File: config.mk
export PLATFORM = asap7
export DESIGN_NAME = bit_serializer_flat
export DESIGN_NICKNAME = d
export VERILOG_FILES = /design/src/rtl/bit_serializer_if.sv /design/src/rtl/bit_serializer.sv /design/src/flat_wrapper.sv
export SDC_FILE = /design/constraint.sdc
export NUM_CORES = 1
export LEC_CHECK = 0
export BUFFER_PORTS_ARGS = -buffer_cell BUFx4_ASAP7_75t_R
export CORE_UTILIZATION = 29
export CORNER = WC
export CTS_BUF_LIST = BUFx4_ASAP7_75t_R BUFx8_ASAP7_75t_R
export DETAILED_ROUTE_END_ITERATION = 16
export PLACE_DENSITY = 0.45
export SLEW_MARGIN = 20
export SYNTH_ARGS = -nofsm -noshare
export SYNTH_HDL_FRONTEND = slang
export SYNTH_SLANG_ARGS = --single-unit
File: constraint.sdc
# times in ps, capacitances in fF
create_clock -name clk -period 620 [get_ports clk]
set_input_delay 31 -clock clk [delete_from_list [all_inputs] [get_ports clk]]
set_output_delay 31 -clock clk [all_outputs]
set_load 2 [all_outputs]
File: src/rtl/bit_serializer_if.sv
// bit_serializer_if: word-side handshake plus serial-side outputs of the
// bit serializer.
//   word_in/word_valid/word_ready : upstream valid/ready word channel
//   bit_out/bit_valid/last        : serial stream toward the detector
//   busy                          : serializer holds or is shifting a word
// master = upstream/consumer side, slave = serializer.
interface bit_serializer_if #(
  parameter int WIDTH = 8
);
  logic [WIDTH-1:0] word_in;
  logic             word_valid;
  logic             word_ready;
  logic             bit_out;
  logic             bit_valid;
  logic             last;
  logic             busy;

  modport master (
    output word_in, word_valid,
    input  word_ready, bit_out, bit_valid, last, busy
  );

  modport slave (
    input  word_in, word_valid,
    output word_ready, bit_out, bit_valid, last, busy
  );
endinterface

File: src/rtl/bit_serializer.sv
// bit_serializer: parallel-to-serial front end for the sequence detector.
// Accepts WIDTH-bit words on a valid/ready handshake into a one-entry
// pending buffer and shifts them out one bit per clock, optionally followed
// by GAP idle cycles. A pending word is loaded on the last bit so that
// back-to-back words stream with no bubble.
// Ports:
//   clk  : clock, rising edge
//   rst  : synchronous active-high reset
//   bus  : bit_serializer_if.slave (word_in, word_valid, word_ready,
//          bit_out, bit_valid, last, busy)
// Parameters: WIDTH (>=2), GAP (idle cycles per word), MSB_FIRST.
module bit_serializer #(
  parameter int WIDTH     = 8,
  parameter int GAP       = 0,
  parameter int MSB_FIRST = 1
) (
  input logic             clk,
  input logic             rst,
  bit_serializer_if.slave bus
);
  localparam int CW = $clog2(WIDTH);
  localparam int GW = (GAP > 0) ? $clog2(GAP + 1) : 1;
  localparam logic [CW-1:0] CNT_LAST  = CW'(WIDTH - 1);
  localparam logic [GW-1:0] GCNT_LAST = GW'((GAP > 0) ? GAP - 1 : 0);

  localparam logic [1:0] S_IDLE  = 2'd0;
  localparam logic [1:0] S_SHIFT = 2'd1;
  localparam logic [1:0] S_GAP   = 2'd2;

  logic [1:0]       state, state_nxt;
  logic [WIDTH-1:0] pend;
  logic             pend_full;
  logic [WIDTH-1:0] sr, sr_shift;
  logic             bit_head;
  logic [CW-1:0]    cnt;
  logic [GW-1:0]    gcnt;
  logic             hs, load, bit_last;

  // Ready is masked by rst so a word offered during reset is never taken.
  assign bus.word_ready = !pend_full && !rst;
  assign hs             = bus.word_valid && bus.word_ready;
  assign bit_last       = (cnt == CNT_LAST);

  // Output end of the shift register depends on bit order.
  generate
    if (MSB_FIRST != 0) begin : g_msb
      assign sr_shift = {sr[WIDTH-2:0], 1'b0};
      assign bit_head = sr[WIDTH-1];
    end else begin : g_lsb
      assign sr_shift = {1'b0, sr[WIDTH-1:1]};
      assign bit_head = sr[0];
    end
  endgenerate

  always_comb begin
    state_nxt = state;
    load      = 1'b0;
    case (state)
      S_IDLE: begin
        if (pend_full) begin
          load      = 1'b1;
          state_nxt = S_SHIFT;
        end
      end
      S_SHIFT: begin
        if (bit_last) begin
          if (GAP > 0)        state_nxt = S_GAP;
          else if (pend_full) load      = 1'b1;   // chain next word, stay in SHIFT
          else                state_nxt = S_IDLE;
        end
      end
      S_GAP: begin
        if (gcnt == GCNT_LAST) begin
          if (pend_full) begin
            load      = 1'b1;
            state_nxt = S_SHIFT;
          end else begin
            state_nxt = S_IDLE;
          end
        end
      end
      default: state_nxt = S_IDLE;
    endcase
  end

  always_ff @(posedge clk) begin
    if (rst) begin
      state     <= S_IDLE;
      pend      <= '0;
      pend_full <= 1'b0;
      sr        <= '0;
      cnt       <= '0;
      gcnt      <= '0;
    end else begin
      state <= state_nxt;

      if (hs) pend <= bus.word_in;
      // A load empties PEND unless a new word lands in the same cycle.
      if (load)    pend_full <= hs;
      else if (hs) pend_full <= 1'b1;

      if (load) begin
        sr  <= pend;
        cnt <= '0;
      end else if (state == S_SHIFT) begin
        sr  <= sr_shift;
        cnt <= cnt + 1'b1;
      end

      if (state == S_SHIFT && bit_last) gcnt <= '0;
      else if (state == S_GAP)          gcnt <= gcnt + 1'b1;
    end
  end

  assign bus.bit_valid = (state == S_SHIFT);
  assign bus.bit_out   = bus.bit_valid & bit_head;
  assign bus.last      = bus.bit_valid & bit_last;
  assign bus.busy      = (state != S_IDLE) | pend_full;
endmodule

File: src/flat_wrapper.sv
// flat-port wrapper written by rule: the top's interface ports become plain ports
module bit_serializer_flat 
#(
  parameter int WIDTH     = 8,
  parameter int GAP       = 0,
  parameter int MSB_FIRST = 1
)
  (clk, rst, bus_word_in, bus_word_valid, bus_word_ready, bus_bit_out, bus_bit_valid, bus_last, bus_busy);
  bit_serializer_if #(.WIDTH(WIDTH)) bus_i ();
  input logic clk;
  input logic rst;
  input wire logic [$bits(bus_i.word_in)-1:0] bus_word_in;
  input wire logic [$bits(bus_i.word_valid)-1:0] bus_word_valid;
  output wire logic [$bits(bus_i.word_ready)-1:0] bus_word_ready;
  output wire logic [$bits(bus_i.bit_out)-1:0] bus_bit_out;
  output wire logic [$bits(bus_i.bit_valid)-1:0] bus_bit_valid;
  output wire logic [$bits(bus_i.last)-1:0] bus_last;
  output wire logic [$bits(bus_i.busy)-1:0] bus_busy;
  assign bus_i.word_in = bus_word_in;
  assign bus_i.word_valid = bus_word_valid;
  assign bus_word_ready = bus_i.word_ready;
  assign bus_bit_out = bus_i.bit_out;
  assign bus_bit_valid = bus_i.bit_valid;
  assign bus_last = bus_i.last;
  assign bus_busy = bus_i.busy;
  bit_serializer #(.WIDTH(WIDTH), .GAP(GAP), .MSB_FIRST(MSB_FIRST)) u_core (.clk(clk), .rst(rst), .bus(bus_i));
endmodule
Word-level counts from Yosys, hierarchy flattened:

Cells that the tools add are included.

* register bits after elaboration: 23
* word-level logic and storage cells: 44
* output and inout bits: 5
* input bits: 11

* reductions and logical operators: 12
* $add $sub $neg: 2
* bitwise operators: 3
* muxes and demuxes: 14
* equality and inequality tests: 7

Operator list (number)
* two-way mux 8 bit: 2
* two-way mux 2 bit: 4
* two-way mux 1 bit: 6
* != test 2 bit (second input constant): 3
* case mux 2 bit (3 select lines): 1
* nonzero test 2 bit: 3
* AND reduction 4 bit: 1
* OR reduction 2 bit: 2
* adder 3 x 1 -> 3 bit (second input constant): 1
* == test 3 bit (second input constant): 1
* logical AND 1 bit: 3
* case mux 1 bit (3 select lines): 1
* bitwise AND 1 bit: 2
* == test 2 x 1 -> 1 bit (second input constant): 1
* == test 2 bit (second input constant): 1
* logical NOT 1 bit: 2
* logical NOT 2 bit: 1
* != test 2 x 1 -> 1 bit (second input constant): 1
* adder 1 bit (second input constant): 1
* bitwise OR 1 bit: 1

Longest topological paths before layout:

Gate-level depths: netlist of run 1.

* word-level depth: 5
* gate-level depth with buffers: 5
* gate-level depth less buffers: 4

Worst setup path after synthesis of run 1:

Ideal clock, no wire load.

* path type: register -> register
* start point: register u_core.pend_full
* end point: register u_core.pend[6]
* stages on the path, launching flop included: 6
* setup time: 8.5 ps
* required time: 611.5 ps
* slack: 301.3 ps
* arrival time: 310.2 ps
* path buffers: 2
* period minus slack after synthesis: 318.7 ps
* path through: DFFHQNx1 -> NAND2x2 -> BUFx2 -> NAND2x1 -> OA211x2 -> BUFx2

* longest elaborated chain between the ends: 3

RTL lines
* start, declared: line bit_serializer.sv:32 `logic pend_full;`
* start signal, assigned: line bit_serializer.sv:99 `if (load) pend_full <= hs;`
* logical NOT 1 bit: line bit_serializer.sv:40 `assign bus.word_ready = !pend_full && !rst;`
* logical AND 1 bit: line bit_serializer.sv:40
* logical AND 1 bit: line bit_serializer.sv:41 `assign hs = bus.word_valid && bus.word_ready;`
* end signal, assigned: line bit_serializer.sv:97 `if (hs) pend <= bus.word_in;`
* end, declared: line bit_serializer.sv:31 `logic [WIDTH-1:0] pend;`

No other way between the ends.
A chain may end at the register's enable or synchronous reset.

Worst setup path after layout of run 1:

* start point: register u_core.pend_full
* end point: output port bus_busy

* longest elaborated chain between the ends: 1

RTL lines
* bitwise OR 1 bit: line bit_serializer.sv:118 `assign bus.busy = (state != S_IDLE) | pend_full;`
* end, declared: line flat_wrapper.sv:18 `output wire logic [$bits(bus_i.busy)-1:0] bus_busy;`

No other way between the ends.

==> reports/results.ini, run 1 <==
[status]
status = finished clean

[placed_design]
portBuffers = 15
place_area_um2 = 17.0
gp_congestion = 0.476
dp_hpwl_um = 178

[final_layout]
multi_input_area_um2 = 7.26
drive_gt1_frac = 0.385
diodes = 0
final-seq-area_um2 = 6.12
fillers = 268
fin_area_um2 = 17.5
area_growth_pct = 14.0
fin_nets = 134

[synthesis]
synth_seq_cells = 21
yosysUniqueCellTypes = 23
syn_area_per_cell_um2 = 0.129
yosysSeqAreaShare = 0.400
ys_warn_count = 1
netlist_area_um2 = 15.3
syn_inst = 119
synth_fp_nets = 130

[pwr]
p_switching_mw = 0.0168
leakagePower_nw = 202
peakVddDrop_mv = 0.838
p_sw_frac = 0.256
cellPowerDensity_nw_per_um2 = 3760
comb_power_share = 0.167
p_int_mw = 0.0487
clock_power_share = 0.285
pwr-share-seq = 0.548

[routing]
wl_per_cell_um = 1.43
dr_wl_m3_um = 116
wl_m4_um = 11
vias = 982
routed_via_density = 5.64
drc_errors = 0
drt_iter0_drc = 12
antenna_left = 0
dr.pass1.iters = 4
wl_m2_um = 107
wirelength_um = 248

[floorplan]
chipWidth_um = 9.27
rows = 26
dieHeight_um = 9.27
core_area_um2 = 50.8
initial_utilization = 0.302
io_pins = 16
die_area_um2 = 85.9

[sta]
maxClockFrequency_mhz = 2470
period_minus_slack_ps = 404
clock_skew_ps = 4.03
setup_viol = 0
fin_crit_sh = 0.652
fin_tns_setup_ps = 0
rsz0062_at_grt = no
tightestPinTransition_ps = 192
slew_headroom = 0.399
hold_viol = 0
final-max-slew-violation-count = 0

[clock_tree]
insertion_delay_ps = 75
htreeDepth = 1
clkTransAtPathRegs_ps = 36
clock_sinks = 21
cts-root-buf = BUFx4
cts_hold_buf = 1
ctsLongestPathBuffers = 2
cts_tree = built
cts_setup_buffers = 0
numCtsBuffers = 3
cts_resized = 0

[critical_path]
crit_path_end_kind = output pin
r2r_end = u_core.sr[6]$_SDFFE_PP0P_
crit_type = reg -> out
rr_startpoint = u_core.cnt[0]$_SDFFE_PP0P_
arrival_ps = 373
crit_required_ps = 589
crit_path_max_fanout = 15
r2r_slack_ps = 268
crit_path_start_kind = register
r2r_cells = 3

[global_route]
grt-ovfl-total = 0
grt_pass1_vias = 954
grt_pass1_wl_um = 432
grtUsageTotal = 0.0387
grt_max_degree = 22

[worst_hold_path]
hold_path_end = u_core.pend[7]$_SDFFE_PP0P_
hp-class = in -> reg
hold_depth = 2
min_from = bus_word_in[7]

[flow_run]
maxCapViolations = 0

-- cell type report --
class,instances,share of cell area
clock buffer,4,0.0234
inverter,12,0.0317
tap,52,0.0868
multi-input combinational,69,0.416
sequential,21,0.351
timing repair buffer,16,0.0918
-- stage by stage --
step	power [mW]	util	hold WS (ps)	instances	worst slack [ps]
after floorplan	0.0470	-	62.1	119	301
after global placement	0.0482	0.334	75.0	169	271
after detailed placement	0.0483	0.334	76.1	169	264
after CTS	0.0664	0.344	12.3	174	213
after global routing	0.0679	0.344	9.50	174	198
final	0.0657	0.344	12.8	174	216
-- sequential cells by signal (all words and copies together) (netlist names) --
signal	flops
u_core.state	1
u_core.pend_full	1
u_core.pend	8
u_core.cnt	3
u_core.sr	8
-- worst max-delay path, cell delays in order (launching register included) --
cell      delay [ps]
DFFHQNx1         156
AND2x4            65
INVx2             26
BUFx4             49
-- per-layer routing --
metal,up-vias,global-route usage,part of all wire
M3,29,0.0728,0.47
M4,13,0.0142,0.044
M5,0,0.0192,0.048
M6,0,0,0
M2,532,0.0834,0.43
M7,-,0,0
M1,408,-,-
-- power groups by stage --
stage,clock network (mW),registers [mW],logic (mW)
after floorplan,0,0.0365,0.0105
after global placement,0,0.0373,0.0109
after detailed placement,0,0.0373,0.0110
after CTS,0.0192,0.0361,0.0111
after global routing,0.0200,0.0362,0.0117
final,0.0187,0.0360,0.0110
-- Yosys cell counts --
library cell	number	area [um^2]
AND2x2	2	0.175
AND2x4	1	0.146
AND3x1	10	0.875
AND4x1	1	0.102
AO21x1	2	0.175
AO221x1	7	1.02
AOI21x1	2	0.233
BUFx2	13	0.948
BUFx3	2	0.175
BUFx4f	1	0.117
BUFx6f	1	0.146
DFFHQNx1	21	6.12
INVx1	10	0.437
INVx2	2	0.117
NAND2x1	8	0.700
NAND2x2	1	0.146
NOR2x1	10	0.875
OA211x2	16	1.87
OA21x2	2	0.204
OAI21x1	2	0.233
OR2x2	2	0.175
OR3x1	2	0.175
XOR2x2	1	0.160
-- cells by family (layout without fill, tap and decap cells) --
| group | Yosys count | after routing | share of synthesized area |
|---|---|---|---|
| DFF | 21 | 21 | 0.400 |
| xor gates and xnor gates | 1 | 1 | 0.0105 |
| AOI/OAI and AO/OA | 31 | 31 | 0.244 |
| buffers and inverters | 29 | 32 | 0.127 |
| and+or+nand+nor | 37 | 37 | 0.220 |
-- placed cells by master, fill, tap and decap left out, types with 2 or more instances in the layout --
| cell | count |
|---|---|
| AO221x1 | 7 |
| AO21x1 | 2 |
| AND2x2 | 2 |
| OR3x1 | 2 |
| NAND2x1 | 8 |
| OR2x2 | 2 |
| BUFx4 | 19 |
| OA211x2 | 16 |
| OAI21x1 | 2 |
| INVx1 | 10 |
| DFFHQNx1 | 21 |
| OA21x2 | 2 |
| INVx2 | 2 |
| AOI21x1 | 2 |
| NOR2x1 | 10 |
| AND3x1 | 10 |
-- worst max-delay path by stage --
stage	startpoint	depth (start not counted)	to
after CTS	u_core.pend_full$_SDFFE_PP0P_	3	bus_busy
after global placement	u_core.cnt[0]$_SDFFE_PP0P_	3	u_core.sr[7]$_SDFFE_PP0P_
after global routing	u_core.pend_full$_SDFFE_PP0P_	3	bus_busy
after detailed placement	u_core.cnt[0]$_SDFFE_PP0P_	3	u_core.sr[7]$_SDFFE_PP0P_
final	u_core.pend_full$_SDFFE_PP0P_	3	bus_busy
after floorplan	u_core.pend_full$_SDFFE_PP0P_	5	u_core.pend[6]$_SDFFE_PP0P_
Power figures use the tool's default switching activity.
==> run 2: changes to the inputs <==
==> constraint.sdc (replaced) <==
# times in ps, capacitances in fF
create_clock -name clk -period 390 [get_ports clk]
set_input_delay 19.5 -clock clk [delete_from_list [all_inputs] [get_ports clk]]
set_output_delay 19.5 -clock clk [all_outputs]
set_load 2 [all_outputs]
==> run 2 against run 1 <==
- clock power increased by 45%
- combinational power grew 84%
- critical path depth stayed put
- via count is 2.6% higher
- clock skew is 0.77 ps higher
- global-route usage hardly changed
- hold slack lost 10 ps
- final area grew 4.4%
- first-iteration DRC count unchanged
- core utilization increased by 1.5 points
- cell count up 6.3%
- power is 57% higher
- critical path type unchanged
==> reports/results.ini, run 2 (synthesis gave the netlist of run 1 again) <==
[clock_tree]
cts_tree = built
htreeDepth = 1
numCtsBuffers = 3
cts_setup_buffers = 0
clkTransAtPathRegs_ps = 34
ctsLongestPathBuffers = 2
cts-root-buf = BUFx4
clock_sinks = 21
insertion_delay_ps = 76

[global_route]
gr-usage-m4 = 0.0123
grt_pass1_vias = 1011
grt_use_m2 = 0.0839
grt_use_m3 = 0.0746
grt_pass1_wl_um = 444
grtUsageTotal = 0.0391
grt_max_degree = 18
grt_busiest_layer = M2
grt-ovfl-total = 0

[pwr]
cellPowerDensity_nw_per_um2 = 5670
leakagePower_nw = 212
peakVddDrop_mv = 1.08
finalPower_mw = 0.103

[final_layout]
mostFrequentLayoutCells = DFFHQNx1 (21), BUFx4 (18), OA211x2 (16)
drive_gt1_frac = 0.444
fin_area_um2 = 18.2
diodes = 0
reg_top3 = u_core.pend x8, u_core.sr x8, u_core.cnt x3
fin_nets = 145
final_cell_count_no_fill = 185
area_growth_pct = 19.0
final_common_cell = DFFHQNx1

[sta]
fin_tns_setup_ps = 0
fin_crit_sh = 0.903
period_minus_slack_ps = 352
tightestPinTransition_ps = 163
clock_skew_ps = 4.80
maxClockFrequency_mhz = 2840
setup_viol = 0
final-max-slew-violation-count = 0
slew_headroom = 0.489
rsz0062_at_grt = no
holdWs_ps = 2.50
hold_viol = 0

[routing]
drc_errors = 0
dr.pass1.iters = 2
wl_m2_um = 110
vias = 1008
dr_wl_m3_um = 117
drt_iter0_drc = 12
wirelength_um = 253
antenna_left = 0
routed_via_density = 5.45
wl_per_cell_um = 1.37
wl_m4_um = 13

[critical_path]
r2r_cells = 3
rr_startpoint = u_core.cnt[1]$_SDFFE_PP0P_
crit_path_max_fanout = 13
crit_path_end_kind = output pin
r2r_end = u_core.sr[7]$_SDFFE_PP0P_
crit_required_ps = 371
crit_type = reg -> out
crit_path_start_kind = register
arrival_ps = 333
r2r_slack_ps = 69

[placed_design]
portBuffers = 15
dp_cells = 173
place_area_um2 = 17.3
dp_hpwl_um = 182
gp_congestion = 0.482

[flow_run]
maxCapViolations = 0

[worst_hold_path]
min_from = bus_word_in[7]
hold_path_end = u_core.pend[7]$_SDFFE_PP0P_
hold_depth = 2
hp-class = in -> reg

[floorplan]
chipWidth_um = 9.27
core_area_um2 = 50.8
initial_utilization = 0.302
die_area_um2 = 85.9
io_pins = 16
rows = 26
dieHeight_um = 9.27

[status]
status = finished clean

==> run 2: cell count changes in the layout (fill, tap and decap cells not counted), sizes merged <==
cell	previous run	this run
BUF	20	30
INV	12	13
==> run 2: worst max-delay path by stage <==
stage               slack (ps)                           to                          start
finish                      38                     bus_last     u_core.cnt[1]$_SDFFE_PP0P_
global route                24                     bus_last     u_core.cnt[1]$_SDFFE_PP0P_
CTS                         11                     bus_last     u_core.cnt[1]$_SDFFE_PP0P_
detailed placement          45    u_core.sr[6]$_SDFFE_PP0P_     u_core.cnt[1]$_SDFFE_PP0P_
global placement            54    u_core.sr[7]$_SDFFE_PP0P_     u_core.cnt[1]$_SDFFE_PP0P_
floorplan                   71  u_core.pend[6]$_SDFFE_PP0P_  u_core.pend_full$_SDFFE_PP0P_
==> run 2: what timing repair did <==
action | CTS | global route
gates resized for setup | 0 | 1
setup endpoints to repair | 0 | 1
hold buffers | 7 | 1
endpoints found under the hold margin | 6 | 1
==> run 2: worst max-delay path, stage by stage, from the launching register on <==
cell,delay [ps]
DFFHQNx1,104
OR3x2,90
NOR2x1,23
BUFx4,41
==> run 2: per-stage QoR <==
stage | util | setup slack (ps)
2_1_floorplan | - | 71.3
3_3_place_gp | 0.340 | 54.1
3_5_place_dp | 0.340 | 44.8
4_1_cts | 0.357 | 11.0
5_1_grt | 0.359 | 23.7
6_report | 0.359 | 37.8
==> run 2: power by group <==
part           switching, mW  leakage, nW  total, mW  internal (mW)
logic                0.00970          150     0.0202         0.0104
registers            0.00220         56.2     0.0561         0.0538
clock network         0.0157         5.66     0.0271         0.0114
total                 0.0276          212      0.103         0.0756
==> run 2: area by class of cell <==
cell class / instances / area, um^2
clock buffers: 3 / 0.306
clock inverters: 1 / 0.0583
fillers: 259 / 32.6
inverters: 12 / 0.554
multi-input cells: 69 / 7.28
flip-flops and latches: 21 / 6.12
well taps: 52 / 1.52
repair buffers: 27 / 2.41
==> run 2: per-layer routing <==
metal,up-vias,part of all wire
M1,430,-
M2,525,0.43
M3,40,0.46
M4,13,0.051
M5,0,0.047
M6,0,0
M7,-,0
==> run 3: changes to the inputs <==
--- a/config.mk
+++ b/config.mk
@@ -6,6 +6,7 @@
 export NUM_CORES = 1
 export LEC_CHECK = 0
 export BUFFER_PORTS_ARGS = -buffer_cell BUFx4_ASAP7_75t_R
+export CORE_MARGIN = 3
 export CORE_UTILIZATION = 29
 export CORNER = WC
 export CTS_BUF_LIST = BUFx4_ASAP7_75t_R BUFx8_ASAP7_75t_R
==> run 3 against run 2 <==
- core utilization fell by 0.32 points
- sequential power barely moved
- die area increased by 100%
- first-iteration DRC count increased to 3.5 times the previous value
- final area down 0.88%
==> reports/results.ini, run 3 (synthesis gave the netlist of run 1 again) <==
[status]
status = finished clean

[final_layout]
fin_nets = 143
fin_area_um2 = 18.1
area_growth_pct = 18.0
final_cell_count_no_fill = 183
reg_top3 = u_core.pend x8, u_core.sr x8, u_core.cnt x3
drive_gt1_frac = 0.427
fillers = 270
diodes = 0
final_common_cell = DFFHQNx1
mostFrequentLayoutCells = DFFHQNx1 (21), BUFx4 (18), OA211x2 (16)

[sta]
maxClockFrequency_mhz = 2710
tightestPinTransition_ps = 140
clock_skew_ps = 1.59
fin_tns_setup_ps = 0
finalWorstSetupSlack_ps = 21.1
rsz0062_at_grt = no
setup_viol = 0
final-max-slew-violation-count = 0
hold_viol = 0
slew_headroom = 0.562
fin_crit_sh = 0.946
period_minus_slack_ps = 369

[pwr]
p_switching_mw = 0.0275
p_int_mw = 0.0754
leakagePower_nw = 210
cellPowerDensity_nw_per_um2 = 5700
comb_power_share = 0.193
pwr-share-seq = 0.544
peakVddDrop_mv = 1.20
p_sw_frac = 0.267
clock_power_share = 0.263

[routing]
antenna_left = 0
wirelength_um = 274
drc_errors = 0
wl_m4_um = 30
dr_wl_m3_um = 117
drt_iter0_drc = 42
dr.pass1.iters = 3
vias = 997
wl_per_cell_um = 1.50
routed_via_density = 5.45
wl_m2_um = 110

[floorplan]
chipWidth_um = 13.3
die_area_um2 = 176
dieHeight_um = 13.3
initial_utilization = 0.302
io_pins = 16
core_area_um2 = 50.8
rows = 26

[clock_tree]
clkTransAtPathRegs_ps = 34
htreeDepth = 1
ctsLongestPathBuffers = 2
cts-root-buf = BUFx4
numCtsBuffers = 3
cts_setup_buffers = 0
cts_tree = built
insertion_delay_ps = 74
clock_sinks = 21

[placed_design]
preCtsSetupSlack_ps = 50.0
dp_cells = 173
portBuffers = 15
gp_congestion = 0.471
dp_hpwl_um = 213
place_area_um2 = 17.3

[critical_path]
crit_path_end_kind = output pin
crit_type = reg -> out
crit_path_start_kind = register
arrival_ps = 349
crit_required_ps = 371
crit_path_max_fanout = 13

[global_route]
grt_pass1_vias = 985
grt-ovfl-total = 0
grt_pass1_wl_um = 445
grt_max_degree = 17
grtUsageTotal = 0.0194

[worst_hold_path]
hp-class = in -> reg

[flow_run]
maxCapViolations = 0

-- run 3: cell count changes in the layout (fill, tap and decap cells not counted), sizes merged --
cell,before,now
BUF,30,28
-- run 3: timing repair --
item / CTS / global route
gates resized for setup: 0 / 0
setup endpoints to repair: 0 / 0
hold buffers: 5 / 1
endpoints found under the hold margin: 5 / 1
-- run 3: cell type report --
class | instances | area [um^2] | share of cell area
multi-input cells | 69 | 7.26 | 0.402
clock buffers | 3 | 0.306 | 0.0169
repair buffers | 25 | 2.26 | 0.125
clock inverters | 1 | 0.0583 | 0.00323
flip-flops and latches | 21 | 6.12 | 0.339
inverters | 12 | 0.554 | 0.0306
well taps | 52 | 1.52 | 0.0839
-- run 3: worst max-delay path, stage by stage, from the launching register on --
cell      delay (ps)
DFFHQNx1         103
OR3x1             89
NOR2x1            33
BUFx4             49
-- run 3: routing by layer --
| layer | global-route usage | share of wire | up-vias |
|---|---|---|---|
| M1 | - | - | 426 |
| M2 | 0.0388 | 0.40 | 524 |
| M3 | 0.0325 | 0.43 | 32 |
| M4 | 0.0147 | 0.11 | 15 |
| M5 | 0.0102 | 0.058 | 0 |
| M6 | 0 | 0 | 0 |
| M7 | 0 | 0 | - |
-- run 3: path summary, 6_finish.rpt --
path	startpoint	endpoint	slack, ps	cells after the start
worst max-delay path	u_core.cnt[1]$_SDFFE_PP0P_	bus_last	21	3
worst min-delay path	rst	u_core.sr[0]$_SDFFE_PP0P_	1	3
worst min register to register	u_core.sr[0]$_SDFFE_PP0P_	u_core.sr[0]$_SDFFE_PP0P_	106	2
worst max register to register	u_core.cnt[1]$_SDFFE_PP0P_	u_core.sr[7]$_SDFFE_PP0P_	48	3
-- run 3: power by group through the flow --
stage | Combinational [mW] | Sequential, mW | Clock [mW]
2_1_floorplan | 0.0166 | 0.0580 | 0
3_3_place_gp | 0.0193 | 0.0580 | 0
3_5_place_dp | 0.0193 | 0.0581 | 0
4_1_cts | 0.0200 | 0.0561 | 0.0279
5_1_grt | 0.0212 | 0.0562 | 0.0294
6_report | 0.0199 | 0.0560 | 0.0272
-- run 3: per-stage QoR --
stage | power, mW | hold slack (ps) | utilization
after CTS | 0.104 | 0.0860 | 0.354
after global placement | 0.0773 | 63.7 | 0.340
final | 0.103 | 1.49 | 0.356
after detailed placement | 0.0774 | 63.7 | 0.340
after floorplan | 0.0745 | 50.6 | -
after global routing | 0.107 | 0.109 | 0.356
